### config.mk
export PLATFORM = asap7
export DESIGN_NAME = mem_wb
export DESIGN_NICKNAME = d
export VERILOG_FILES = /design/src/rtl/mem_wb_pkg.sv /design/src/rtl/mem_wb_load_align.sv /design/src/rtl/mem_wb.sv
export SDC_FILE = /design/constraint.sdc
export NUM_CORES = 1
export LEC_CHECK = 0
export BUFFER_PORTS_ARGS = -buffer_cell BUFx2_ASAP7_75t_R
export CORE_ASPECT_RATIO = 1.1
export CORE_MARGIN = 1.2
export CORE_UTILIZATION = 35
export CORNER = TC
export CTS_CLUSTER_SIZE = 24
export DETAILED_ROUTE_END_ITERATION = 10
export GPL_ROUTABILITY_DRIVEN = 0
export SLEW_MARGIN = 25
export SYNTH_ARGS = -nofsm -noshare
export SYNTH_HDL_FRONTEND = slang
export SYNTH_SLANG_ARGS = --single-unit
### constraint.sdc
# times in ps, capacitances in fF
create_clock -name clk -period 290 [get_ports clk]
set_clock_uncertainty 10 [all_clocks]
set_input_delay 72.5 -clock clk [delete_from_list [all_inputs] [get_ports clk]]
set_output_delay 72.5 -clock clk [all_outputs]
set_load 10 [all_outputs]
### src/rtl/mem_wb_pkg.sv
// Shared pipeline constants for the MEM/WB boundary: bus types, load-op codes,
// stall-vector bit positions and the registered WB state record.
package mem_wb_pkg;

  localparam int RegWidth     = 32;
  localparam int RegAddrWidth = 5;

  typedef logic [RegWidth-1:0]     reg_bus_t;
  typedef logic [RegAddrWidth-1:0] reg_addr_bus_t;

  localparam reg_bus_t ZeroWord    = '0;
  localparam logic     WriteEnable = 1'b1;
  localparam logic     RstEnable   = 1'b1;

  // Stall vector bit positions
  localparam int STALL_MEM = 4;
  localparam int STALL_WB  = 5;

  typedef enum logic [2:0] {
    LOAD_NONE = 3'd0,
    LOAD_LB   = 3'd1,
    LOAD_LBU  = 3'd2,
    LOAD_LH   = 3'd3,
    LOAD_LHU  = 3'd4,
    LOAD_LW   = 3'd5,
    LOAD_RSV6 = 3'd6,
    LOAD_RSV7 = 3'd7
  } load_op_e;

  typedef struct packed {
    reg_addr_bus_t wd;
    logic          wreg;
    reg_bus_t      data;
    load_op_e      load_op;
    logic [1:0]    load_off;
    logic          whilo;
    reg_bus_t      hi;
    reg_bus_t      lo;
  } wb_state_t;

endpackage

### src/rtl/mem_wb_load_align.sv
// Combinational load lane select and sign/zero extension: (raw, op, offset) -> word.
// Zero latency; no flow control.
module load_align
  import mem_wb_pkg::*;
#(
  parameter bit BIG_ENDIAN = 1'b1
) (
  input  logic [31:0] raw_i,
  input  load_op_e    op_i,
  input  logic [1:0]  off_i,
  output logic [31:0] data_o
);

  logic [1:0]  byte_idx;
  logic        hw_idx;
  logic [7:0]  byte_sel;
  logic [15:0] half_sel;

  always_comb begin
    // byte_idx/hw_idx count lanes up from bit 0; big-endian offsets count down
    byte_idx = BIG_ENDIAN ? ~off_i : off_i;
    hw_idx   = BIG_ENDIAN ? ~off_i[1] : off_i[1];

    case (byte_idx)
      2'd0:    byte_sel = raw_i[7:0];
      2'd1:    byte_sel = raw_i[15:8];
      2'd2:    byte_sel = raw_i[23:16];
      default: byte_sel = raw_i[31:24];
    endcase

    half_sel = hw_idx ? raw_i[31:16] : raw_i[15:0];

    data_o = raw_i;
    case (op_i)
      LOAD_LB:  data_o = {{24{byte_sel[7]}}, byte_sel};
      LOAD_LBU: data_o = {24'd0, byte_sel};
      LOAD_LH:  data_o = {{16{half_sel[15]}}, half_sel};
      LOAD_LHU: data_o = {16'd0, half_sel};
      default:  data_o = raw_i;
    endcase
  end

endmodule

### src/rtl/mem_wb.sv
// MEM/WB pipeline register; one-cycle latency, wb_wdata extended from registered state only.
// Stall: MEM stalled + WB running inserts a bubble; both stalled holds; flush clears.
module mem_wb
  import mem_wb_pkg::*;
#(
  parameter bit BIG_ENDIAN = 1'b1
) (
  input  logic        clk,
  input  logic        rst,
  input  logic [5:0]  stall,
  input  logic        flush,
  input  logic [4:0]  mem_wd,
  input  logic        mem_wreg,
  input  logic [31:0] mem_wdata,
  input  logic [2:0]  mem_load_op,
  input  logic [1:0]  mem_load_off,
  input  logic        mem_whilo,
  input  logic [31:0] mem_hi,
  input  logic [31:0] mem_lo,
  output logic [4:0]  wb_wd,
  output logic        wb_wreg,
  output logic [31:0] wb_wdata,
  output logic        wb_whilo,
  output logic [31:0] wb_hi,
  output logic [31:0] wb_lo
);

  wb_state_t state_q, state_d;

  // Lower stall bits belong to earlier stages.
  logic unused_stall;
  assign unused_stall = ^stall[3:0];

  always_comb begin
    state_d = state_q;
    if (flush) begin
      state_d = '0;
    end else if (stall[STALL_MEM] && !stall[STALL_WB]) begin
      state_d = '0;
    end else if (!stall[STALL_MEM]) begin
      state_d = '{wd:       mem_wd,
                  wreg:     mem_wreg,
                  data:     mem_wdata,
                  load_op:  load_op_e'(mem_load_op),
                  load_off: mem_load_off,
                  whilo:    mem_whilo,
                  hi:       mem_hi,
                  lo:       mem_lo};
    end
  end

  always_ff @(posedge clk) begin
    if (rst == RstEnable) begin
      state_q <= '0;
    end else begin
      state_q <= state_d;
    end
  end

  load_align #(
    .BIG_ENDIAN(BIG_ENDIAN)
  ) u_load_align (
    .raw_i (state_q.data),
    .op_i  (state_q.load_op),
    .off_i (state_q.load_off),
    .data_o(wb_wdata)
  );

  assign wb_wd    = state_q.wd;
  assign wb_wreg  = state_q.wreg;
  assign wb_whilo = state_q.whilo;
  assign wb_hi    = state_q.hi;
  assign wb_lo    = state_q.lo;

endmodule

* Word-level counts from Yosys, hierarchy flattened
Cells that the tools add are included.
Word-level totals: output and inout port bits 103, register bits after elaboration 108, word-level logic and storage cells 22, input bits 117
Operators by class: bitwise logic cells 1, mux-type cells 3, reduce and logical (&&, ||, !) cells 4, equal/unequal tests 6
Operators by type and width (number):
- $pmux W32 S4 | 1
- $pmux W8 S3 | 1
- $mux W16 | 1
- $eq A3 B2 Y1 const B | 2
- $eq A3 B1 Y1 const B | 1
- $eq A3 B3 Y1 const B | 1
- $reduce_or A3 Y1 | 1
- $eq A2 B1 Y1 const B | 1
- $eq A2 B2 Y1 const B | 1
- $logic_not A2 Y1 | 1
- $not A2 Y2 | 1
- $logic_and A1 B1 Y1 | 1
- $logic_not A1 Y1 | 1

* Logic depth before layout (Yosys ltp)
Gate-level depths: netlist (run 1).
depth in word-level cells 4, gate-level depth with buffers 6, mapped depth without buffers 4

* By module
Synthesis (run 1) repeated with hierarchy kept, for this count alone.
Unflattened totals: cells, all modules 769, area, all modules 88.646 µm²
By module, submodules not included:
- mem_wb | area an instance 76.997 µm², times used 1, cells each 657, seq. area each 31.493 µm²
- load_align | area an instance 11.649 µm², times used 1, cells each 112, seq. area each 0.000 µm²

* Worst setup path before layout (run 1)
No wires, ideal clock.
path type reg2out, start register state_q[67] (netlist name), end output port wb_wdata[16], arrival 245.8 ps, data required time 207.5 ps, buffers on the path 1, cell stages (with the launch flop) 6, setup slack -38.3 ps, cells stage by stage DFFHQNx1 -> INVx1 -> AND3x1 -> OA211x2 -> BUFx4f -> OR3x1
On the way: word-level cells in the longest chain between the ends 2, elaborated cells between the ends (all ways) 5, classes of those cells eq/ne (4); mux (1)
Ends and longest elaborated chain:
- start, declared | RTL line mem_wb.sv:28 | wb_state_t state_q, state_d;
- start signal, assigned | RTL line mem_wb.sv:56 | state_q <= state_d;
- $eq A3 B3 Y1, or another cell as far along | RTL line mem_wb_load_align.sv:34 | case (op_i)
- $pmux W32 S4 (*) | RTL line mem_wb_load_align.sv:34
- end, declared | RTL line mem_wb.sv:22 | output logic [31:0] wb_wdata,
Mark *: on every way between the ends. The rest lies on a longest branch, timed or not.

* Worst setup path in the final report (run 1)
start register state_q[65] (netlist name), end output port wb_wdata[17]
On the way: word-level cells in the longest chain between the ends 4, elaborated cells between the ends (all ways) 6, classes of those cells eq/ne (2); mux (2); bitwise (1); reduce/logical (1)
Ends and longest elaborated chain:
- $not A2 Y2 (*) | RTL line mem_wb_load_align.sv:21 | byte_idx = BIG_ENDIAN ? ~off_i : off_i;
- $eq A2 B2 Y1, or another cell as far along | RTL line mem_wb_load_align.sv:24 | case (byte_idx)
- $pmux W8 S3 (*) | RTL line mem_wb_load_align.sv:24
- $pmux W32 S4 (*) | RTL line mem_wb_load_align.sv:34
Marks and branches as above.

==> metrics.cfg, run 1 <==
[critical_path]
r2r_end = state_q[65]
critPathSlowestCell = DFFHQNx2
cp-endpoint = wb_wdata[17]
rr_worst_depth = 3
rrSetupSlack_ps = 119
end_kind = primary output
critPathRequiredTime_ps = 208
cp-startpoint = state_q[65]
r2r_start = state_q[65]
cp_max_fo = 8
crit_cells = 5
crit_family = compound AO/OA/AOI/OAI gates
cp_cell_sequence = NAND2x1, OA211x2, OA21x2, OR3x2, BUFx6f
cp-start-kind = register
max_stage_delay_ps = 77
cp_num_buf_inv = 1
crit_type = register to primary output
cp.arrival_ps = 306

[die]
fp.dieW_um = 16.6
die_y_um = 18.0
ios = 220
row_count = 57
start_util = 0.357
dieArea_sq_um = 299
core_sq_um = 218

[yosys]
synth_cells = 646
syn_nets = 763
netlist_area_sq_um = 77.7
seq_area_frac_synth = 0.405
ys_ff_latch = 108
synthDistinctLibCells = 23
async_flop_share = 0
ys.flop_type = DFFHQNx1
avgSynthCellArea_sq_um = 0.120
synth_warnings = 1

[route]
post_drt_wl_per_cell_um = 2.11
antenna_left = 0
drt_first_pass_iters = 5
drc = 0
drt_iter0_markers = 215
vias = 5837
drt-total-wl_um = 1920
vias_per_cell = 6.43

[final_layout]
layout-drive-gt1-share = 0.686
nFillCells = 1179
final_cells = 908
n_antenna_cell = 0
final_area_sq_um = 96.2
area_growth_pct = 23.9
final_nets = 907

[global_routing]
grt_pass1_wl_um = 2880
grt_overflow = 0
grt_use_total = 0.0757
grt_max_degree = 102
grt_pass1_vias = 5479

[status]
status = finished, violations left
violations = negative setup slack

[placed_design]
dp_cells = 886
place_ws_ps = -62.3
dp_hpwl_um = 1350
port_buffers = 215
dpl-instance-area_sq_um = 90.9

[power_and_ir_drop]
p_leak_nw = 103
power.density_nw_per_um2 = 10000
ir_worst_vdd_uv = 3140

[hold_path]
hp-class = primary input to register

[sta]
hold_viol = 0
max_freq_ghz = 2.57
slew_viol_final = 0
worst_pin_slew_ps = 129
setup_viol = 32
holdWs_ps = 22.0
maxSlewHeadroom = 0.597
period_share = 1.34
fin_ws_ps = -98.9
layout_min_cycle_time_ps = 389
grt_setup_unrepaired = yes

[clocking]
clk_path_buf_depth = 2
htreeDepth = 3
cts_root_buf = BUFx4
insertion_delay_ps = 66
cts_tree = built
cts.sinks = 108
numCtsBuffers = 9
clkTransAtPathRegs_ps = 33

[run]
cap_violations = 0

-- worst register-to-register path, stage by stage (launching register included) --
cell	delay [ps]
DFFHQNx2	80
BUFx3	32
NAND2x1	11
OA211x2	29
-- kinds of logic after synthesis --
family | Yosys count | share of synthesized area
buf+inv | 218 | 0.172
simple gates | 166 | 0.187
compound gates | 150 | 0.228
flops | 108 | 0.405
fa+ha+maj | 1 | 0.00169
xor+xnor | 3 | 0.00619
-- worst min-delay path by stage --
stage | startpoint | to | slack, ps | cells after the start
2_1_floorplan | wb_hi[0] | wb_hi[0] | 64 | 2
3_3_place_gp | wb_lo[5] | wb_lo[5] | 65 | 2
3_5_place_dp | wb_lo[20] | wb_lo[20] | 65 | 2
4_1_cts | mem_wdata[24] | state_q[94] | 18 | 2
5_1_grt | mem_wdata[25] | state_q[95] | 16 | 2
6_report | mem_wdata[24] | state_q[94] | 22 | 2
-- through the flow --
stage | total power (W) | setup TNS [ps] | util
global route | 0.000991 | -3453 | 0.442
detailed placement | 0.000701 | -1776 | 0.418
global placement | 0.000701 | -1686 | 0.418
finish | 0.000964 | -3079 | 0.442
CTS | 0.000973 | -3187 | 0.442
floorplan | 0.000657 | -635 | -
-- registers in the layout, summed over array words and instances (netlist names) --
register  count
wb_wreg       1
wb_whilo      1
wb_wd         5
state_q      37
wb_lo        32
wb_hi        32
-- final cells by class --
| cell class | instances | area, sq um | share of cell area |
|---|---|---|---|
| timing repair buffer | 243 | 20.9 | 0.217 |
| tap | 114 | 3.32 | 0.0346 |
| multi-input combinational | 325 | 33.9 | 0.353 |
| sequential | 108 | 31.5 | 0.328 |
| clock inverter | 3 | 0.306 | 0.00318 |
| inverter | 103 | 4.58 | 0.0476 |
| clock buffer | 12 | 1.68 | 0.0174 |
-- cells in the mapped netlist (all sizes together) (8+ instances only) --
cell    count  area, sq um
AND2       14         1.22
AO21        8        0.700
AO221      11         1.60
BUF       115         8.78
DFFHQN    108         31.5
INV       103         4.56
NAND2      20         1.75
NOR2       12         1.05
OA21       11         1.12
OA211     114         13.3
OR2       101         8.84
OR3        16         1.40
-- where the power goes --
group / internal, W / leakage [nW] / switching [W]
Clock: 0.000118 / 2.62 / 0.000152
Combinational: 0.000103 / 76.2 / 0.000128
Sequential: 0.000457 / 24.1 / 0.00000689
-- timing repair --
item                                    in CTS  in global routing
endpoints found under the setup margin      32                 32
setup buffers                                2                  0
hold buffers                                 0                  0
gates cloned                                 5                  0
hold endpoints to repair                     0                  0
pin swaps                                   15                 11
gates resized for setup                    101                  0
-- routing by layer --
layer	vias to the layer above	GRT usage	routed length, um	share of wire
M1	2341	-	-	-
M2	2979	0.162	761	0.40
M3	389	0.127	752	0.39
M4	124	0.0455	234	0.12
M5	2	0.0438	168	0.088
M6	2	0	0	0
M7	-	0	0	0
-- placed cells by master (no fill, tap or decap), types with 2 or more instances in the layout --
cell type,instances
INVx6,2
OR2x2,101
NOR2x1,11
AO21x2,2
BUFx6f,36
AO221x2,11
OA211x2,115
AND2x2,14
OA21x2,14
AO222x2,5
INVx3,2
BUFx3,24
OR3x2,16
BUFx4,9
DFFHQNx1,106
NAND2x1,20
INVx1,101
XOR2x2,2
AND3x1,3
DFFHQNx2,2
BUFx2,182
AO21x1,6
Note: power is estimated with default switching activity, not from simulation.
==> run 2: changes to the inputs <==
- CORE_UTILIZATION: 35 -> 46
- PLACE_DENSITY: not set -> 0.78
- SKIP_LAST_GASP: not set -> 1
==> run 2 against run 1 <==
Net effect: the run still ends with negative setup slack unresolved; largest cell class unchanged; global-route usage increased by 1.7 points; routed wire length decreased by 4.6%; final area about the same.
==> metrics.cfg, run 2 (synthesis results as in run 1) <==
[clocking]
clkTransAtPathRegs_ps = 32  ; was 33 ps
cts_root_buf = BUFx4  ; unchanged
clk_path_buf_depth = 2  ; unchanged
cts_hold_buf = 0  ; unchanged
htreeDepth = 3  ; unchanged
insertion_delay_ps = 67  ; was 66 ps
numCtsBuffers = 9  ; unchanged
cts_tree = built  ; unchanged
cts.sinks = 108  ; unchanged

[critical_path]
crit_type = register to primary output  ; unchanged
max_stage_delay_ps = 78  ; was 77 ps
cp-start-kind = register  ; unchanged
critPathSlowestCell = DFFHQNx2  ; unchanged
critPathRequiredTime_ps = 208  ; about the same
cp_cell_sequence = NAND2x1, OA211x2, OA21x2, AO221x2, BUFx6f  ; was NAND2x1, OA211x2, OA21x2, OR3x2, BUFx6f
rrSetupSlack_ps = 124  ; was 119 ps
cp_max_fo = 8  ; unchanged
rr_worst_depth = 3  ; unchanged
cp.arrival_ps = 308  ; was 306 ps
end_kind = primary output  ; unchanged
r2r_start = state_q[65]  ; unchanged
r2r_end = state_q[65]  ; unchanged

[placed_design]
port_buffers = 215  ; unchanged
place_ws_ps = -60.4  ; was -62.3 ps
dp_hpwl_um = 1360  ; was 1350 um

[die]
die_y_um = 16.0  ; was 18.0 um
fp.dieW_um = 14.8  ; was 16.6 um
ios = 220  ; unchanged
start_util = 0.477  ; was 0.357
dieArea_sq_um = 237  ; was 299 sq um
row_count = 49  ; was 57
core_sq_um = 163  ; was 218 sq um

[sta]
layout_min_cycle_time_ps = 390  ; was 389 ps
tns_ps = -3097  ; was -3079 ps
period_share = 1.35  ; was 1.34
maxSlewHeadroom = 0.659  ; was 0.597
grt_setup_unrepaired = yes  ; unchanged
setup_viol = 32  ; unchanged
max_freq_ghz = 2.56  ; was 2.57 GHz
worst_pin_slew_ps = 109  ; was 129 ps
slew_viol_final = 0  ; unchanged
hold_viol = 0  ; unchanged
fin_ws_ps = -100  ; was -98.9 ps

[final_layout]
final_common_cell = BUFx2  ; unchanged
largest_register = state_q  ; unchanged
n_antenna_cell = 0  ; unchanged
final_nets = 906  ; was 907
layout-drive-gt1-share = 0.688  ; was 0.686
final_cell_mix = BUFx2 (184), OA211x2 (115), DFFHQNx1 (107)  ; was BUFx2 (182), OA211x2 (115), DFFHQNx1 (106)
area_growth_pct = 23.9  ; about the same
largest_reg_flops = 37  ; unchanged

[status]
violations = negative setup slack  ; unchanged
status = finished, violations left  ; unchanged

[power_and_ir_drop]
power_w = 0.000984  ; was 0.000964 W
ir_worst_vdd_uv = 2790  ; was 3140 uV
p_leak_nw = 104  ; was 103 nW
power.density_nw_per_um2 = 10200  ; was 10000 nW/um^2

[route]
antenna_left = 0  ; unchanged
wl_m2_um = 591  ; was 761 um
drt_iter0_markers = 145  ; was 215
vias = 5996  ; was 5837
dr_wl_m4_um = 295  ; was 234 um
vias_per_cell = 6.72  ; was 6.43
drc = 0  ; unchanged
drt-total-wl_um = 1830  ; was 1920 um
drt_first_pass_iters = 3  ; was 5
post_drt_wl_per_cell_um = 2.05  ; was 2.11 um
wl_m3_um = 815  ; was 752 um

[global_routing]
grt_use_total = 0.0930  ; was 0.0757
grt_pass1_wl_um = 2840  ; was 2880 um
grt_max_degree = 82  ; was 102
grt_pass1_vias = 5857  ; was 5479
grt_overflow = 0  ; unchanged

[hold_path]
whs_path_depth = 2  ; unchanged
hp-class = primary input to register  ; unchanged
hold_start = mem_wdata[30]  ; was mem_wdata[24]
holdPathEnd = state_q[100]  ; was state_q[94]

[run]
cap_violations = 0  ; unchanged

## run 2: report_power, final
group	switching [W]	total (W)	internal (W)	leakage, nW
Sequential	0.00000684	0.000464	0.000457	24.0
Combinational	0.000129	0.000233	0.000104	77.2
Clock	0.000142	0.000287	0.000145	2.99
## run 2: worst max-delay path: cells and delay by family, from the launching register on
kind / cells / cell delay [ps]
AND/OR/NAND/NOR: 1 / 13
buffers and inverters: 1 / 24
AO/OA/AOI/OAI: 3 / 124
flip-flops: 1 / 78
## run 2: layout make-up
type                       count  area [sq um]
clock buffer                  15          2.17
fill                         790          66.6
clock inverter                 1        0.0729
sequential                   108          31.5
multi-input combinational    324          33.8
inverter                     103          4.56
tap                           98          2.86
timing repair buffer         243          21.3
## run 2: worst max-delay path by stage
stage                start            to  slack [ps]  depth (start not counted)
3_3_place_gp   state_q[65]  wb_wdata[11]         -56                          5
2_1_floorplan  state_q[67]  wb_wdata[17]         -28                          5
5_1_grt        state_q[65]   wb_wdata[2]        -111                          6
6_report       state_q[65]  wb_wdata[12]        -100                          5
4_1_cts        state_q[65]  wb_wdata[11]        -104                          5
3_5_place_dp   state_q[65]  wb_wdata[28]         -60                          5
## run 2: repair_timing
item | 4_1_cts | 5_1_grt
cloned | 4 | 0
resized for setup | 102 | 3
setup buffers | 1 | 0
setup endpoints to repair | 32 | 32
pin swaps | 17 | 9
## run 2: metal layers
metal | vias to the layer above | part of all wire | GRT usage
M4 | 127 | 0.16 | 0.0603
M5 | 0 | 0.069 | 0.0420
M3 | 508 | 0.45 | 0.176
M6 | 0 | 0 | 0
M2 | 3022 | 0.32 | 0.180
M1 | 2339 | - | -
M7 | - | 0 | 0
## run 2: metrics by stage
stage / instances / util / hold WS [ps] / area, sq um
6_report: 892 / 0.591 / 22.4 / 96.3
5_1_grt: 892 / 0.591 / 17.2 / 96.3
4_1_cts: 892 / 0.590 / 19.7 / 96.1
3_5_place_dp: 871 / 0.557 / 64.9 / 90.7
3_3_place_gp: 871 / 0.557 / 65.1 / 90.7
2_1_floorplan: 646 / - / 64.0 / 78.3
==> run 3: changes to the inputs <==
- CORE_ASPECT_RATIO: 1.1 -> not set
- RECOVER_POWER: not set -> 50
==> run 3 against run 2 <==
Net effect: the flow still finishes with violations (negative setup slack); register-to-register slack better by 3 ps; first-iteration DRC count up 28%; clock power down 21%; via count down 0.62%; cell count down 0.56%; worst hold slack better by 1.9 ps; count of clock-buffer cells in the layout down 3; sequential power about the same; non-clock buffer count up 2; critical path depth up 1; setup slack better by 2.0 ps; sequential cell count unchanged; highest routed layer unchanged.
==> metrics.cfg, run 3 (synthesis results as in run 1) <==
[die]
die_y_um = 15.4  ; was 16.0 um
start_util = 0.474  ; was 0.477
core_sq_um = 164  ; was 163 sq um
row_count = 47  ; was 49
fp.dieW_um = 15.4  ; was 14.8 um
ios = 220  ; unchanged
dieArea_sq_um = 237  ; about the same

[global_routing]
grt_pass1_vias = 5737  ; was 5857
grt_overflow = 0  ; unchanged
grt_use_total = 0.0926  ; was 0.0930
grt_max_degree = 102  ; was 82
grt_pass1_wl_um = 2880  ; was 2840 um

[clocking]
insertion_delay_ps = 65  ; was 67 ps
cts_tree = built  ; unchanged
cts_root_buf = BUFx4  ; unchanged
clk_path_buf_depth = 2  ; unchanged
cts_hold_buf = 0  ; unchanged
htreeDepth = 3  ; unchanged
clkTransAtPathRegs_ps = 28  ; was 32 ps
cts.sinks = 108  ; unchanged
numCtsBuffers = 9  ; unchanged

[final_layout]
multi_input_area_sq_um = 33.8  ; unchanged
final_nets = 908  ; was 906
seq_area_sq_um = 31.5  ; unchanged
n_antenna_cell = 0  ; unchanged
fin_util = 0.582  ; was 0.591
largest_register = state_q  ; unchanged
largest_reg_flops = 37  ; unchanged
final_common_cell = BUFx2  ; unchanged
area_growth_pct = 22.6  ; was 23.9%
nFillCells = 856  ; was 790
layout-drive-gt1-share = 0.686  ; was 0.688
final_cell_mix = BUFx2 (185), OA211x2 (115), DFFHQNx1 (107)  ; was BUFx2 (184), OA211x2 (115), DFFHQNx1 (107)

[sta]
setup_viol = 32  ; unchanged
tns_ps = -2988  ; was -3097 ps
max_freq_ghz = 2.58  ; was 2.56 GHz
maxSlewHeadroom = 0.181  ; was 0.659
grt_setup_unrepaired = yes  ; unchanged
layout_min_cycle_time_ps = 388  ; was 390 ps
period_share = 1.34  ; was 1.35
fin_ws_ps = -98.3  ; was -100 ps
slew_viol_final = 0  ; unchanged
hold_viol = 0  ; unchanged
worst_pin_slew_ps = 262  ; was 109 ps
holdWs_ps = 24.3  ; was 22.4 ps

[route]
drt-total-wl_um = 1860  ; was 1830 um
vias_per_cell = 6.72  ; about the same
vias = 5959  ; was 5996
drt_first_pass_iters = 4  ; was 3
antenna_left = 0  ; unchanged
drt_iter0_markers = 186  ; was 145
post_drt_wl_per_cell_um = 2.09  ; was 2.05 um
drc = 0  ; unchanged

[hold_path]
hold_start = mem_load_off[0]  ; was mem_wdata[30]
holdPathEnd = state_q[65]  ; was state_q[100]
whs_path_depth = 2  ; unchanged
hp-class = primary input to register  ; unchanged

[critical_path]
critPathSlowestCell = DFFHQNx2  ; unchanged
cp_cell_sequence = BUFx3, NAND2x1, OA211x2, OA21x2, AO221x2, BUFx6f  ; was NAND2x1, OA211x2, OA21x2, AO221x2, BUFx6f
crit_type = register to primary output  ; unchanged
r2r_start = state_q[65]  ; unchanged
cp_num_buf_inv = 2  ; was 1
r2r_end = state_q[65]  ; unchanged
cp-startpoint = state_q[65]  ; unchanged
end_kind = primary output  ; unchanged
max_stage_delay_ps = 76  ; was 78 ps
cp_max_fo = 7  ; was 8
rrSetupSlack_ps = 127  ; was 124 ps
cp.arrival_ps = 306  ; was 308 ps
critPathRequiredTime_ps = 208  ; about the same
rr_worst_depth = 3  ; unchanged
crit_family = compound AO/OA/AOI/OAI gates  ; unchanged
cp-start-kind = register  ; unchanged

[placed_design]
port_buffers = 215  ; unchanged
dp_hpwl_um = 1360  ; about the same

[power_and_ir_drop]
ir_worst_vdd_uv = 3100  ; was 2790 uV
power.density_nw_per_um2 = 9700  ; was 10200 nW/um^2
p_leak_nw = 103  ; was 104 nW

[status]
status = finished, violations left  ; unchanged
violations = negative setup slack  ; unchanged

[run]
cap_violations = 0  ; unchanged

-- run 3: where the power goes --
| part | switching (W) | internal, W | leakage [nW] |
|---|---|---|---|
| Combinational | 0.000129 | 0.000104 | 76.7 |
| Clock | 0.000133 | 0.0000930 | 1.90 |
| Sequential | 0.00000674 | 0.000457 | 24.0 |
-- run 3: worst reg2reg max path, stage delays in order (launching register included) --
cell and delay [ps]:
DFFHQNx2 79, BUFx3 28, NAND2x1 9, OA211x2 28
-- run 3: how the worst max path moves through the flow --
stage	endpoint	cells after the start
after floorplan	wb_wdata[17]	5
after global placement	wb_wdata[12]	5
after detailed placement	wb_wdata[14]	5
after CTS	wb_wdata[2]	6
after global routing	wb_wdata[5]	6
final	wb_wdata[5]	6
-- run 3: what timing repair did --
action / 4_1_cts / 5_1_grt
setup buffers: 3 / 0
gates resized for setup: 98 / 9
cloned: 5 / 1
pin swaps: 12 / 10
setup endpoints to repair: 32 / 32
-- run 3: area by class of cell --
type	count	share of cell area
Sequential cell	108	0.331
Clock buffer	12	0.0152
Timing Repair Buffer	245	0.222
Tap cell	94	0.0288
Clock inverter	1	0.000765
Multi-Input combinational cell	324	0.355
Inverter	103	0.0478
-- run 3: layer usage --
metal | part of all wire | global-route usage | wire [um]
M7 | 0 | 0 | 0
M6 | 0 | 0 | 0
M5 | 0.063 | 0.0380 | 117
M4 | 0.16 | 0.0662 | 298
M3 | 0.43 | 0.165 | 795
M2 | 0.35 | 0.189 | 644
-- run 3: metrics by stage --
stage	setup WS [ps]	instance area, sq um	cells	total power [W]
after floorplan	-28.3	78.3	646	0.000657
after global placement	-50.8	90.3	865	0.000698
final	-98.3	95.3	887	0.000924
after global routing	-109	95.3	887	0.000948
after CTS	-105	94.9	886	0.000926
after detailed placement	-57.4	90.3	865	0.000701
